$ cat config.mk
export PLATFORM = asap7
export DESIGN_NAME = zmips_fetch_unit
export DESIGN_NICKNAME = d
export VERILOG_FILES = /design/src/rtl/zmips_pkg.sv /design/src/rtl/zmips_sync_fifo.sv /design/src/rtl/zmips_fetch_unit.sv
export SDC_FILE = /design/constraint.sdc
export NUM_CORES = 1
export LEC_CHECK = 0
export ABC_AREA = 1
export BUFFER_PORTS_ARGS = -buffer_cell BUFx4_ASAP7_75t_R
export CORE_UTILIZATION = 45
export CORNER = BC
export CTS_CLUSTER_SIZE = 24
export DETAILED_ROUTE_END_ITERATION = 8
export GPL_TIMING_DRIVEN = 0
export PLACE_DENSITY = 0.67
export SLEW_MARGIN = 20
export SYNTH_ARGS = -nofsm -noshare
export SYNTH_HDL_FRONTEND = slang
export SYNTH_SLANG_ARGS = --single-unit
$ cat constraint.sdc
# times in ps, capacitances in fF
create_clock -name clk -period 300 [get_ports clk]
set_input_delay 0 -clock clk [delete_from_list [all_inputs] [get_ports clk]]
set_output_delay 0 -clock clk [all_outputs]
set_load 2 [all_outputs]
$ cat src/rtl/zmips_pkg.sv
// zmips_pkg: constants shared by the zmips core. It holds the default datapath
// width, the canonical no-op word and the major opcode encodings.
package zmips_pkg;

    localparam int          ZM_XLEN = 32;

    // An all-zero word decodes as "sll r0, r0, 0", which is the canonical MIPS no-op.
    localparam logic [31:0] I_NOP    = 32'h0000_0000;
    localparam logic [31:0] NOP_WORD = I_NOP;

    typedef enum logic [5:0] {
        OP_RTYPE = 6'h00,
        OP_J     = 6'h02,
        OP_JAL   = 6'h03,
        OP_BEQ   = 6'h04,
        OP_BNE   = 6'h05,
        OP_ADDI  = 6'h08,
        OP_LW    = 6'h23,
        OP_SW    = 6'h2B
    } zmips_opcode_t;

endpackage

$ cat src/rtl/zmips_sync_fifo.sv
// zmips_sync_fifo: prefetch queue. State changes on the falling clock edge.
//   clk, rst      : clock (falling-edge active); asynchronous active-high reset
//   push / wdata  : write an entry (ignored when full or flushing)
//   pop           : remove the head entry (ignored when empty)
//   flush         : empty the queue; wins over a same-cycle push
//   rdata         : head entry (valid only when empty=0)
//   full, empty, count : occupancy status
module zmips_sync_fifo
    import zmips_pkg::*;
#(
    parameter int WIDTH = 64,
    parameter int DEPTH = 4
) (
    input  logic                       clk,
    input  logic                       rst,
    input  logic                       push,
    input  logic                       pop,
    input  logic                       flush,
    input  logic [WIDTH-1:0]           wdata,
    output logic [WIDTH-1:0]           rdata,
    output logic                       full,
    output logic                       empty,
    output logic [$clog2(DEPTH+1)-1:0] count
);

    localparam int PTR_W = $clog2(DEPTH);
    localparam int CNT_W = $clog2(DEPTH + 1);

    logic [WIDTH-1:0] mem [DEPTH];
    logic [PTR_W-1:0] rd_ptr;
    logic [PTR_W-1:0] wr_ptr;
    logic             do_push;
    logic             do_pop;

    assign full    = (count == CNT_W'(DEPTH));
    assign empty   = (count == '0);
    assign do_push = push && !full && !flush;
    assign do_pop  = pop && !empty;
    assign rdata   = mem[rd_ptr];

    // DEPTH is a power of two, so the pointers wrap on their own.
    always_ff @(negedge clk or posedge rst) begin
        if (rst) begin
            rd_ptr <= '0;
            wr_ptr <= '0;
            count  <= '0;
        end else if (flush) begin
            rd_ptr <= '0;
            wr_ptr <= '0;
            count  <= '0;
        end else begin
            if (do_push) wr_ptr <= wr_ptr + PTR_W'(1);
            if (do_pop)  rd_ptr <= rd_ptr + PTR_W'(1);
            count <= count + CNT_W'(do_push) - CNT_W'(do_pop);
        end
    end

    // Storage is data only and carries no reset.
    always_ff @(negedge clk) begin
        if (do_push) mem[wr_ptr] <= wdata;
    end

endmodule

$ cat src/rtl/zmips_fetch_unit.sv
// zmips_fetch_unit: instruction fetch stage. It has a PC generator, a pipelined
// request/response instruction-memory port and a DEPTH-entry prefetch queue
// that feeds ID. State changes on the falling clock edge.
//   clk, rst              : clock (falling-edge active); asynchronous active-high reset
//   i_req/i_addr/i_gnt    : fetch request handshake to instruction memory
//   i_rvalid/i_rdata      : in-order instruction responses
//   redir_valid/redir_pc  : taken branch/jump from ID/EX; flushes stale work
//   id_valid/id_ready     : handshake with ID for the head entry
//   id_ir/id_pc           : head instruction and its address + 4
module zmips_fetch_unit
    import zmips_pkg::*;
#(
    parameter int              XLEN     = ZM_XLEN,
    parameter int              DEPTH    = 4,
    parameter int              MAX_OUT  = 2,
    parameter logic [XLEN-1:0] RESET_PC = '0,
    parameter logic [XLEN-1:0] NOP_WORD = XLEN'(I_NOP)
) (
    input  logic            clk,
    input  logic            rst,
    output logic            i_req,
    output logic [XLEN-1:0] i_addr,
    input  logic            i_gnt,
    input  logic            i_rvalid,
    input  logic [XLEN-1:0] i_rdata,
    input  logic            redir_valid,
    input  logic [XLEN-1:0] redir_pc,
    input  logic            id_ready,
    output logic            id_valid,
    output logic [XLEN-1:0] id_ir,
    output logic [XLEN-1:0] id_pc
);

    localparam int CNT_W = $clog2(DEPTH + 1);
    localparam int OUT_W = $clog2(MAX_OUT + 1);
    localparam int SUM_W = ((CNT_W > OUT_W) ? CNT_W : OUT_W) + 1;

    logic [XLEN-1:0]   fetch_pc;
    logic [XLEN-1:0]   resp_pc;
    logic [OUT_W-1:0]  outstanding;
    logic [OUT_W-1:0]  discard;

    logic [CNT_W-1:0]  q_count;
    logic              q_full;
    logic              q_empty;
    logic [2*XLEN-1:0] q_head;
    logic              q_push;
    logic              q_pop;

    logic [XLEN-1:0]   redir_tgt;
    logic [SUM_W-1:0]  in_flight;
    logic              grant;
    logic              keep;
    logic              drop;

    // Reserving a queue slot for every outstanding request means a response
    // always has room when it lands.
    assign in_flight = SUM_W'(q_count) + SUM_W'(outstanding);
    assign i_req     = !rst && !redir_valid
                       && (outstanding < OUT_W'(MAX_OUT))
                       && (in_flight < SUM_W'(DEPTH));
    assign i_addr    = fetch_pc;
    assign grant     = i_req && i_gnt;

    assign redir_tgt = redir_pc & ~XLEN'(3);
    assign keep      = i_rvalid && (discard == '0) && !redir_valid;
    assign drop      = i_rvalid && (discard != '0);

    assign q_push    = keep;
    assign q_pop     = id_ready && !q_empty;

    assign id_valid  = !q_empty;
    assign id_ir     = q_empty ? NOP_WORD : q_head[2*XLEN-1:XLEN];
    // With an empty queue, show the address after the next expected instruction.
    assign id_pc     = q_empty ? (resp_pc + XLEN'(4)) : q_head[XLEN-1:0];

    always_ff @(negedge clk or posedge rst) begin
        if (rst) begin
            fetch_pc    <= RESET_PC;
            resp_pc     <= RESET_PC;
            outstanding <= '0;
            discard     <= '0;
        end else begin
            outstanding <= outstanding + OUT_W'(grant) - OUT_W'(i_rvalid);
            if (redir_valid) begin
                fetch_pc <= redir_tgt;
                resp_pc  <= redir_tgt;
                // No grant happens in a redirect cycle, so everything still in
                // flight after this edge is stale and must be dropped.
                discard  <= outstanding - OUT_W'(i_rvalid);
            end else begin
                if (grant) fetch_pc <= fetch_pc + XLEN'(4);
                if (keep)  resp_pc  <= resp_pc + XLEN'(4);
                if (drop)  discard  <= discard - OUT_W'(1);
            end
        end
    end

    zmips_sync_fifo #(
        .WIDTH (2 * XLEN),
        .DEPTH (DEPTH)
    ) u_queue (
        .clk   (clk),
        .rst   (rst),
        .push  (q_push),
        .pop   (q_pop),
        .flush (redir_valid),
        .wdata ({i_rdata, resp_pc + XLEN'(4)}),
        .rdata (q_head),
        .full  (q_full),
        .empty (q_empty),
        .count (q_count)
    );

    a_rvalid_owed:  assert property (@(negedge clk) disable iff (rst) !(i_rvalid && outstanding == '0));
    a_no_overflow:  assert property (@(negedge clk) disable iff (rst) !(q_push && q_full));
    a_count_bound:  assert property (@(negedge clk) disable iff (rst) q_count <= CNT_W'(DEPTH));
    a_out_bound:    assert property (@(negedge clk) disable iff (rst) outstanding <= OUT_W'(MAX_OUT));
    a_discard_le:   assert property (@(negedge clk) disable iff (rst) discard <= outstanding);

endmodule
=== Word level (Yosys, flattened, before mapping) ===
Memories as Yosys holds them, arrays and structs flattened.
Cells that the tools add are included.
W data, S select, Z words.

* Memories kept: 1
* Flip-flop bits (word level): 75
* Output and inout bits: 98
* RAM bits: 256
* Input port bits: 70

* $add $sub $neg: 11
* Reductions and logical operators: 23
* Equality and inequality tests: 1
* Multiplexer cells: 15
* Magnitude comparators: 2

{| class="wikitable"
|+ Memories
! name !! words !! width !! read ports !! clocked after memory_dff !! write ports !! RTL line !! source
|-
| u_queue.mem || 4 || 64 || 1 || 0 || 1 || zmips_sync_fifo.sv:29 || <nowiki>logic [WIDTH-1:0] mem [DEPTH];</nowiki>
|}

{| class="wikitable"
|+ Operators with widths
! kind !! number
|-
| $mux W32 || 6
|-
| $add A32 B3 Y32 const B || 2
|-
| $mux W2 || 6
|-
| $reduce_bool A2 Y1 || 6
|-
| $logic_and A1 B1 Y1 || 11
|-
| $add A2 B1 Y2 const B || 2
|-
| $add A3 B2 Y4 || 1
|-
| $logic_not A1 Y1 || 4
|-
| $lt A4 B3 Y1 const B || 1
|-
| $sub A2 B1 Y2 || 2
|-
| $add A3 B1 Y3 || 1
|-
| $eq A3 B3 Y1 const B || 1
|-
| $logic_not A3 Y1 || 1
|-
| $mux W3 || 1
|-
| $sub A3 B1 Y3 || 1
|-
| $add A2 B1 Y2 || 1
|-
| $logic_not A2 Y1 || 1
|-
| $lt A2 B2 Y1 const B || 1
|-
| $mux W1 || 2
|-
| $sub A2 B1 Y2 const B || 1
|}

=== Longest topological paths before layout ===
Gate-level depths: netlist of run 1.

* Depth after elaboration: 8
* Gate-level depth with buffers: 10
* Mapped depth without buffers: 9

=== Modules after synthesis ===
Synthesis of run 1 repeated with hierarchy kept, for this count alone.

* Cells, all modules: 1976
* Area total of the unflattened synthesis: 254.334 µm²

{| class="wikitable"
|+ By module, submodules not included
! module !! area each (µm²) !! times used !! cells each
|-
| zmips_sync_fifo || 167.466 || 1 || 1241
|-
| zmips_fetch_unit || 86.868 || 1 || 735
|}

==> reports/results.tsv, run 1 <==
metric	value	unit
drive_gt1_share	36.39	%
clockBufferDepth	3	
drt_iter0_drc	250	
yosysWarnings	1	
path_class	register to output pin	
wl_m4	698	um
maxCapViolCount	0	
critPathMaxFanout	5	
synthSimpleGateAreaFrac	17.98	%
avgRoutedWirePerCell	2.602	um
min-delay-path-class	register to register	
clk_latency	83	ps
path_clk_slew	18	ps
rsz0062_at_grt	true	
area_growth	25.59	%
tightest_slew	115.0	ps
rows	85	
io_buffers	160	
power.total	8.780	mW
ys.flop_type	DFFLQNx1	
cts_max_level	1	
synth_comb_area_leader	compound AO/OA/AOI/OAI gates	
cp_slowest_stage_delay	46	ps
synth-adder-area-share	0.08361	%
instances_no_fill	2572	
seq_area_frac_synth	40.65	%
place_inst	2281	
stdcell_area	306.6	um^2
p_per_area	28630	nW/um^2
grt_first_pass_wirelength	9.932	mm
grt_max_degree	73	
async_flop_share	22.26	%
antenna_left	0	
slew_violations	0	
synthesis.area	244.1	um^2
relSlewSlack	64.07	%
wl_m2	2.376	mm
crit_buf_inv	2	
setup_violations	72	
post-dp-hpwl	4.591	mm
skew	18.53	ps
start_kind	register	
die_w	25.29	um
drt_wl_total	6.692	mm
cts_tree	built	
cts_made_buffers	19	
setup_slack	-132.0	ps
die-height	25.29	um
violations	negative setup slack	
status	complete, but fails checks	
root_buffer	BUFx8	
synth_compound_area_share	32.66	%
grt_pass1_vias	17550	
cp_slowest_cell	DFFASRHQNx1	
arrival	432	ps
place_congestion	0.5811	
viasPerCell	7.486	
whs	46.53	ps
cpLargestDelayFamily	simple AND/OR/NAND/NOR gates	
synth-xor-area-share	2.168	%
worstPathRequired	300	ps
antenna-diode-count	0	
via_count	19250	
end_kind	output pin	
synth-seq-cells	319	
preCtsSetupSlack	-82.75	ps
dieArea	639.6	um^2
p_leak	195.1	nW
drcViolationCount	0	
path_cells	NOR2x1, NAND2x2, NOR2x2, NAND3x2, BUFx3, OAI21x1, NAND2x2, AOI21x1, BUFx4f	
wl_m3	3.441	mm
grt_overflow_total	0	
hold_viol_final	0	
nFillCells	2762	
grtUsageTotal	12.30	%
firstDrtPassIters	4	
synth_cell_types	30	
crit_path_frequent_cell	NAND2x2	
vdd_ir_drop_max	0.007922	V
cts_sinks	319	
synth_cells	1878	
io_pins	168	
postPlaceCellArea	272.2	um^2
initial_utilization	45.81	%
final_nets	2460	
coreArea	532.9	um^2
syn_avg_cell_area	0.1300	um^2
==> layout make-up <==
type	count	area, um^2	share of cell area, %
tap	170	4.957	1.617
multi-input combinational	1299	131.6	42.94
buffer	125	13.85	4.518
inverter	131	6.576	2.145
clock buffer	28	6.984	2.278
clock inverter	77	3.980	1.298
sequential	319	99.23	32.36
tie	75	3.281	1.070
timing repair buffer	348	36.10	11.77
==> worst min-delay path: stages (launching register included) <==
cell and delay (ps):
DFFLQNx1 40, AO21x1 15, OAI21x1 5
==> report_power, final <==
group / internal, mW / switching, mW / total [mW]
combinational: 2.41 / 2.16 / 4.56
clock: 0.717 / 0.725 / 1.44
sequential: 2.44 / 0.331 / 2.77
total: 5.57 / 3.21 / 8.78
==> metal layers <==
metal / track usage (%) / vias to the layer above / share of wire, %
M7: 0.05226 / - / 0.060
M6: 0 / 4 / 0
M5: 2.213 / 4 / 2.5
M4: 2.834 / 162 / 10
M3: 26.89 / 1145 / 51
M2: 27.44 / 10770 / 36
M1: - / 7173 / -
==> layout by cell type, fill, tap and decap left out, drive strengths merged <==
| cell type | instances |
|---|---|
| AO21 | 308 |
| CKINVDC | 2 |
| OA211 | 3 |
| INV | 206 |
| OAI21 | 170 |
| OR2 | 5 |
| DFFASRHQN | 71 |
| AND3 | 26 |
| OA22 | 1 |
| NOR3 | 7 |
| OA21 | 200 |
| DFFLQN | 248 |
| NAND3 | 13 |
| XOR2 | 27 |
| AO221 | 5 |
| OR3 | 2 |
| TIELO | 4 |
| NOR2 | 109 |
| TIEHI | 71 |
| NAND2 | 265 |
| OR4 | 1 |
| XNOR2 | 6 |
| AND2 | 53 |
| BUF | 501 |
| FA | 1 |
| AOI21 | 97 |
==> per-stage QoR <==
step / utilization, % / TNS (ps)
6_report: 57.53 / -6983
5_1_grt: 57.53 / -7697
4_1_cts: 56.56 / -6868
3_5_place_dp: 51.08 / -15456
3_3_place_gp: 51.08 / -15101
2_1_floorplan: - / -980.6
==> registers in the layout, summed over array words and instances, names as in the netlist <==
signal and flops:
u_queue.mem 248, i_addr 30, resp_pc 30, u_queue.count 3
discard 2, outstanding 2, u_queue.rd_ptr 2, u_queue.wr_ptr 2
==> repair_timing <==
action | in CTS | in global routing
cloned | 8 | 0
pin swaps | 68 | 58
hold buffers | 0 | 0
resized for setup | 229 | 31
setup buffers | 127 | 56
hold endpoints to repair | 0 | 0
setup endpoints to repair | 94 | 117
==> synth_stat cells (13+ instances only) <==
cell,count,share of area [%]
OAI21x1,170,8.1
AND3x1,26,0.93
NOR2x1,107,3.8
AO21x1,308,11
DFFASRHQNx1,71,11
XOR2x2,27,1.8
INVx1,132,2.4
BUFx3,22,0.79
BUFx2,98,2.9
NAND3x1,13,0.85
OA21x2,200,8.4
AND2x2,53,1.9
DFFLQNx1,248,30
NAND2x1,261,9.4
AOI21x1,97,4.6
==> cell families after synthesis <==
kind of cell,Yosys count
flops,319
other cells,2
xor+xnor,33
buf+inv,258
compound gates,784
fa+ha+maj,1
simple gates,481
==> path summary, 6_finish.rpt <==
kind | startpoint | to | slack [ps] | cells after the start
setup / recovery | resp_pc[4] | id_pc[23] | -132 | 9
hold / removal | u_queue.mem[1][23] | u_queue.mem[1][23] | 47 | 2
setup reg to reg | discard[0] | u_queue.mem[0][28] | 47 | 10
hold reg to reg | u_queue.mem[1][23] | u_queue.mem[1][23] | 47 | 2
max in group asynchronous | rst | u_queue.rd_ptr[0] | 172 | 2
min in group asynchronous | rst | i_addr[11] | 84 | 2
(Power assumes the default switching activity.)
==> inputs of run 2 (changes only) <==
--- a/config.mk
+++ b/config.mk
@@ -7,12 +7,12 @@
 export LEC_CHECK = 0
 export ABC_AREA = 1
 export BUFFER_PORTS_ARGS = -buffer_cell BUFx4_ASAP7_75t_R
-export CORE_UTILIZATION = 45
+export CORE_UTILIZATION = 55
 export CORNER = BC
+export CTS_CLUSTER_DIAMETER = 10
 export CTS_CLUSTER_SIZE = 24
 export DETAILED_ROUTE_END_ITERATION = 8
-export GPL_TIMING_DRIVEN = 0
-export PLACE_DENSITY = 0.67
+export PLACE_DENSITY = 0.79
 export SLEW_MARGIN = 20
 export SYNTH_ARGS = -nofsm -noshare
 export SYNTH_HDL_FRONTEND = slang
==> run 2 against run 1 <==
The run still ends with negative setup slack unresolved. Clock power decreased by 24%. Flip-flop and latch count unchanged. Die area shrank 17%. Combinational power is 2% higher. Design area grew 0.77%. Power fell by 3.1%. Register-to-register slack better by 14 ps. Clock-buffer cell count decreased by 7. Sequential share of layout area down 0.25 points. Critical path type unchanged.
==> reports/results.tsv, run 2 (same netlist as run 1, synthesis figures left out) <==
metric	value	unit	change
status	complete, but fails checks		unchanged
violations	negative setup slack		unchanged
root_buffer	BUFx4		was BUFx8
setup_violations	92		was 72
rows	77		was 85
sequentialPowerShare	32.4	%	was 31.6%
drt_iter0_drc	366		was 250
relSlewSlack	66.13	%	was 64.07%
io_pins	168		unchanged
largest_register_ffs	248		unchanged
postPlaceCellArea	283.8	um^2	was 272.2 um^2
layout_commonest_cell	AO21x1		unchanged
largest_register	u_queue.mem		unchanged
start_kind	register		unchanged
via_count	19230		was 19250
instances_no_fill	2575		was 2572
hold_buffers	0		unchanged
maxCapViolCount	0		unchanged
grt_pass1_vias	17850		was 17550
slew_violations	0		unchanged
p_sw	3.169	mW	was 3.214 mW
place_inst	2366		was 2281
antenna-diode-count	0		unchanged
pwr-share-comb	54.8	%	was 52.0%
worstPathRequired	300	ps	about the same
drive_gt1_share	36.84	%	was 36.39%
rsz0062_at_grt	true		unchanged
min-delay-path-class	register to register		unchanged
cts_tree	built		unchanged
drt_wl_total	6.041	mm	was 6.692 mm
die-height	23.07	um	was 25.29 um
grt_first_pass_wirelength	9.256	mm	was 9.932 mm
firstDrtPassIters	4		unchanged
tightest_slew	108.4	ps	was 115.0 ps
initial_utilization	55.90	%	was 45.81%
setup_slack	-129.9	ps	was -132.0 ps
critPathMaxFanout	5		unchanged
arrival	430	ps	was 432 ps
io_buffers	161		was 160
cts_sinks	319		unchanged
skew	16.28	ps	was 18.53 ps
end_kind	output pin		unchanged
viasPerCell	7.467		was 7.486
final_nets	2480		was 2460
p_sw_share	37.23	%	was 36.61%
die_w	23.07	um	was 25.29 um
path_clk_slew	20	ps	was 18 ps
path_class	register to output pin		unchanged
grt_overflow_total	0		unchanged
grt_max_degree	46		was 73
mostFrequentLayoutCells	AO21x1 (308), DFFLQNx1 (248), NAND2x1 (239), BUFx3 (237), OA21x2 (200)		was AO21x1 (308), DFFLQNx1 (248), NAND2x1 (237), OA21x2 (200), BUFx3 (196)
p_int	5.341	mW	was 5.566 mW
grtUsageTotal	13.29	%	was 12.30%
place_congestion	0.6168		was 0.5811
avgRoutedWirePerCell	2.346	um	was 2.602 um
post-route-util	70.75	%	was 57.53%
register_area	99.23	um^2	unchanged
stdcell_area	309.0	um^2	was 306.6 um^2
p_per_area	27540	nW/um^2	was 28630 nW/um^2
cts_made_buffers	18		was 19
antenna_left	0		unchanged
clk_latency	86	ps	was 83 ps
area_growth	26.56	%	was 25.59%
cts_max_level	1		unchanged
post-dp-hpwl	4.259	mm	was 4.591 mm
hold_viol_final	0		unchanged
vdd_ir_drop_max	0.01282	V	was 0.007922 V
dieArea	532.1	um^2	was 639.6 um^2
share_clk_of_total_power	12.8	%	was 16.4%
multi_input_area	131.9	um^2	was 131.6 um^2
clockBufferDepth	3		unchanged
nFillCells	2027		was 2762
coreArea	436.7	um^2	was 532.9 um^2
drcViolationCount	0		unchanged
p_leak	200.9	nW	was 195.1 nW
run 2: final timing paths:
path                                    start                 end  slack, ps  cells past startpoint
setup / recovery                   resp_pc[4]           id_pc[31]       -130                      9
hold / removal             u_queue.mem[0][28]  u_queue.mem[0][28]         45                      3
setup reg to reg                    i_addr[2]          i_addr[18]         61                      8
max in group asynchronous                 rst         resp_pc[23]        109                      4
hold reg to reg            u_queue.mem[0][28]  u_queue.mem[0][28]         45                      3
min in group asynchronous                 rst          i_addr[30]        101                      3
run 2: timing repair:
item                                    in CTS  in global routing
endpoints found under the setup margin      94                 94
setup buffers                               79                 18
gates resized for setup                    206                 19
pin swaps                                   56                 44
cloned                                      11                  0
run 2: final cells by class:
type                    count  area share, %
clock inverters            82          1.496
inverters                 131          2.109
clock buffers              21          1.203
well taps                 154          1.453
repair buffers            494          17.87
tie cells                  75          1.062
multi-input cells        1299          42.70
flip-flops and latches    319          32.12
run 2: worst max-delay path, cell delays in order (launching register included):
cell and delay [ps]:
DFFASRHQNx1 45, NOR2x1 18, NAND2x2 21, NOR2x2 20, NAND2x2 19, BUFx3 19, NOR3x2 11, NOR2x2 10
AOI21x1 9, BUFx4f 16
run 2: power by group through the flow:
stage | Sequential (mW) | Clock, mW | Combinational, mW
2_1_floorplan | 2.81 | 0.0716 | 2.98
3_3_place_gp | 2.82 | 0.0716 | 4.22
3_5_place_dp | 2.83 | 0.0716 | 4.25
4_1_cts | 2.75 | 1.09 | 4.64
5_1_grt | 2.78 | 1.15 | 4.84
6_report | 2.76 | 1.09 | 4.66
run 2: metrics by stage:
| stage | power [mW] | TNS (ps) | setup WS [ps] | hold slack [ps] |
|---|---|---|---|---|
| after global routing | 8.771 | -8310 | -140.9 | 46.48 |
| after floorplan | 5.862 | -980.6 | -40.78 | 46.36 |
| after global placement | 7.110 | -4901 | -40.18 | 47.97 |
| final | 8.510 | -7443 | -129.9 | 44.73 |
| after CTS | 8.478 | -7197 | -127.2 | 44.72 |
| after detailed placement | 7.149 | -5526 | -44.76 | 48.07 |
run 2: per-layer routing:
metal  routed length (um)  vias to the layer above  track usage, %
M7                      0                        -               0
M6                      0                        0               0
M5                    168                        0           2.406
M4                    679                      194           2.763
M3                   3201                     1271           29.68
M2                   1992                    10550           29.34
M1                      -                     7210               -
==> inputs of run 3 (changes only) <==
--- a/config.mk
+++ b/config.mk
@@ -17,3 +17,4 @@
 export SYNTH_ARGS = -nofsm -noshare
 export SYNTH_HDL_FRONTEND = slang
 export SYNTH_SLANG_ARGS = --single-unit
+export TNS_END_PERCENT = 30
==> run 3 against run 2 <==
The flow still finishes with violations (negative setup slack). Clock skew decreased by 1.2 ps. Sequential share of layout area is 1.1 points higher. Register-to-register slack barely moved. Die area stayed put. Clock power up 4%. Non-clock buffer count down 101. Global-route usage decreased by 0.60 points. Flip-flop and latch count unchanged. Worst hold slack worse by 0.42 ps. Setup slack better by 3.3 ps. Via count is 3.9% lower. Clock-buffer cell count is 3 higher. Largest cell class unchanged. Highest routed layer unchanged.
==> reports/results.tsv, run 3 (same netlist as run 1, synthesis figures left out) <==
metric	value	unit	change
worstReg2RegStart	i_addr[2]		unchanged
cts_sinks	319		unchanged
p_per_area	27860	nW/um^2	was 27540 nW/um^2
p_leak	190.6	nW	was 200.9 nW
rsz0062_at_grt	true		unchanged
coreArea	436.7	um^2	unchanged
critPathMaxFanout	5		unchanged
cts_made_buffers	17		was 18
largest_register_ffs	248		unchanged
cp_slowest_cell	DFFASRHQNx1		unchanged
avgRoutedWirePerCell	2.306	um	was 2.346 um
vdd_ir_drop_max	0.01136	V	was 0.01282 V
drt_iter0_drc	343		was 366
setup.worst_path.start	resp_pc[4]		unchanged
post-dp-hpwl	4.167	mm	was 4.259 mm
drive_gt1_share	33.99	%	was 36.84%
min-delay-path-class	register to register		unchanged
path_class	register to output pin		unchanged
drt_wl_total	5.701	mm	was 6.041 mm
cts_max_level	1		unchanged
clockBufferDepth	3		unchanged
grt_max_degree	72		was 46
violations	negative setup slack		unchanged
largest_register	u_queue.mem		unchanged
antenna_left	0		unchanged
slew_violations	0		unchanged
io_pins	168		unchanged
start_kind	register		unchanged
status	complete, but fails checks		unchanged
path_clk_slew	20	ps	about the same
root_buffer	BUFx4		unchanged
relSlewSlack	8.725	%	was 66.13%
die_w	23.07	um	unchanged
cts_tree	built		unchanged
dieArea	532.1	um^2	unchanged
clk_latency	85	ps	was 86 ps
final_nets	2378		was 2480
firstDrtPassIters	4		unchanged
mostFrequentLayoutCells	AO21x1 (308), DFFLQNx1 (248), NAND2x1 (246), OA21x2 (200), OAI21x1 (170)		was AO21x1 (308), DFFLQNx1 (248), NAND2x1 (239), BUFx3 (237), OA21x2 (200)
antenna-diode-count	0		unchanged
r2r_end	i_addr[18]		unchanged
grt_pass1_vias	16830		was 17850
arrival	427	ps	was 430 ps
maxCapViolCount	0		unchanged
skew	15.05	ps	was 16.28 ps
stdcell_area	298.5	um^2	was 309.0 um^2
grt_overflow_total	0		unchanged
reg2regPathDepth	7		was 8
grt_first_pass_wirelength	8.859	mm	was 9.256 mm
initial_utilization	55.90	%	unchanged
hold_viol_final	0		unchanged
worstPathRequired	300	ps	about the same
via_count	18480		was 19230
nFillCells	2136		was 2027
cp_slowest_stage_delay	44	ps	was 45 ps
rows	77		unchanged
drcViolationCount	0		unchanged
register_area	99.23	um^2	unchanged
viasPerCell	7.477		was 7.467
path_cells	NOR2x1, NAND2x2, NOR2x2, NAND2x2, BUFx3, NOR3x2, NOR2x2, AOI21x1, BUFx4f		unchanged
setup_slack	-126.6	ps	was -129.9 ps
place_congestion	0.5773		was 0.6168
postPlaceCellArea	281.1	um^2	was 283.8 um^2
layout_commonest_cell	AO21x1		unchanged
critPathCapture	id_pc[31]		unchanged
tightest_slew	292.1	ps	was 108.4 ps
setup_violations	94		was 92
end_kind	output pin		unchanged
multi_input_area	131.4	um^2	was 131.9 um^2
area_growth	22.28	%	was 26.56%
fin_tns_setup	-7463	ps	was -7443 ps
min_from	u_queue.mem[0][15]		was u_queue.mem[0][28]
io_buffers	161		unchanged
grtUsageTotal	12.70	%	was 13.29%
rrSetupSlack	60	ps	was 61 ps
die-height	23.07	um	unchanged
## run 3: repair_timing
action / in CTS / in global routing
cloned: 6 / 2
hold buffers: 0 / 0
setup buffers: 8 / 15
endpoints found under the setup margin: 94 / 94
gates resized for setup: 177 / 32
pin swaps: 75 / 54
## run 3: cell type report
type	instances	share of cell area, %
clock buffer	24	1.538
tap	154	1.504
clock inverter	77	1.299
timing repair buffer	393	15.07
inverter	131	2.232
sequential	319	33.24
tie	75	1.099
multi-input combinational	1299	44.01
## run 3: stage by stage
stage / power, mW / instances / worst slack [ps] / utilization [%] / hold slack, ps
2_1_floorplan: 5.835 / 1951 / -40.78 / - / 46.36
3_3_place_gp: 6.999 / 2344 / -43.96 / 64.37 / 47.86
3_5_place_dp: 7.042 / 2344 / -44.67 / 64.37 / 47.88
4_1_cts: 8.258 / 2458 / -129.5 / 67.75 / 44.27
5_1_grt: 8.587 / 2472 / -138.3 / 68.36 / 46.26
6_report: 8.316 / 2472 / -126.6 / 68.36 / 44.32
## run 3: worst min-delay path by stage
stage / end / slack [ps] / cells past startpoint
after floorplan: outstanding[1] / 46 / 2
after global placement: u_queue.mem[0][21] / 48 / 3
after detailed placement: u_queue.mem[0][18] / 48 / 3
after CTS: u_queue.mem[0][18] / 44 / 3
after global routing: u_queue.mem[2][15] / 46 / 3
final: u_queue.mem[0][15] / 44 / 3
## run 3: routing by layer
| layer | global-route usage (%) | vias up | routed length (um) |
|---|---|---|---|
| M7 | 0 | - | 0 |
| M6 | 0 | 0 | 0 |
| M5 | 2.308 | 0 | 154 |
| M4 | 2.683 | 146 | 619 |
| M3 | 27.59 | 1198 | 2962 |
| M2 | 28.90 | 10130 | 1965 |
| M1 | - | 7006 | - |
## run 3: where the power goes
group          total [mW]  internal, mW  switching, mW
combinational        4.41          2.34           2.07
sequential           2.77          2.43          0.339
clock                1.13         0.485          0.649
total                8.32          5.26           3.06
## run 3: critical path: cells and delay by family, from the launching register on
family / cells / cell delay, ps
buffers and inverters: 2 / 34
flip-flops: 1 / 44
AO/OA/AOI/OAI: 1 / 11
AND/OR/NAND/NOR: 6 / 99
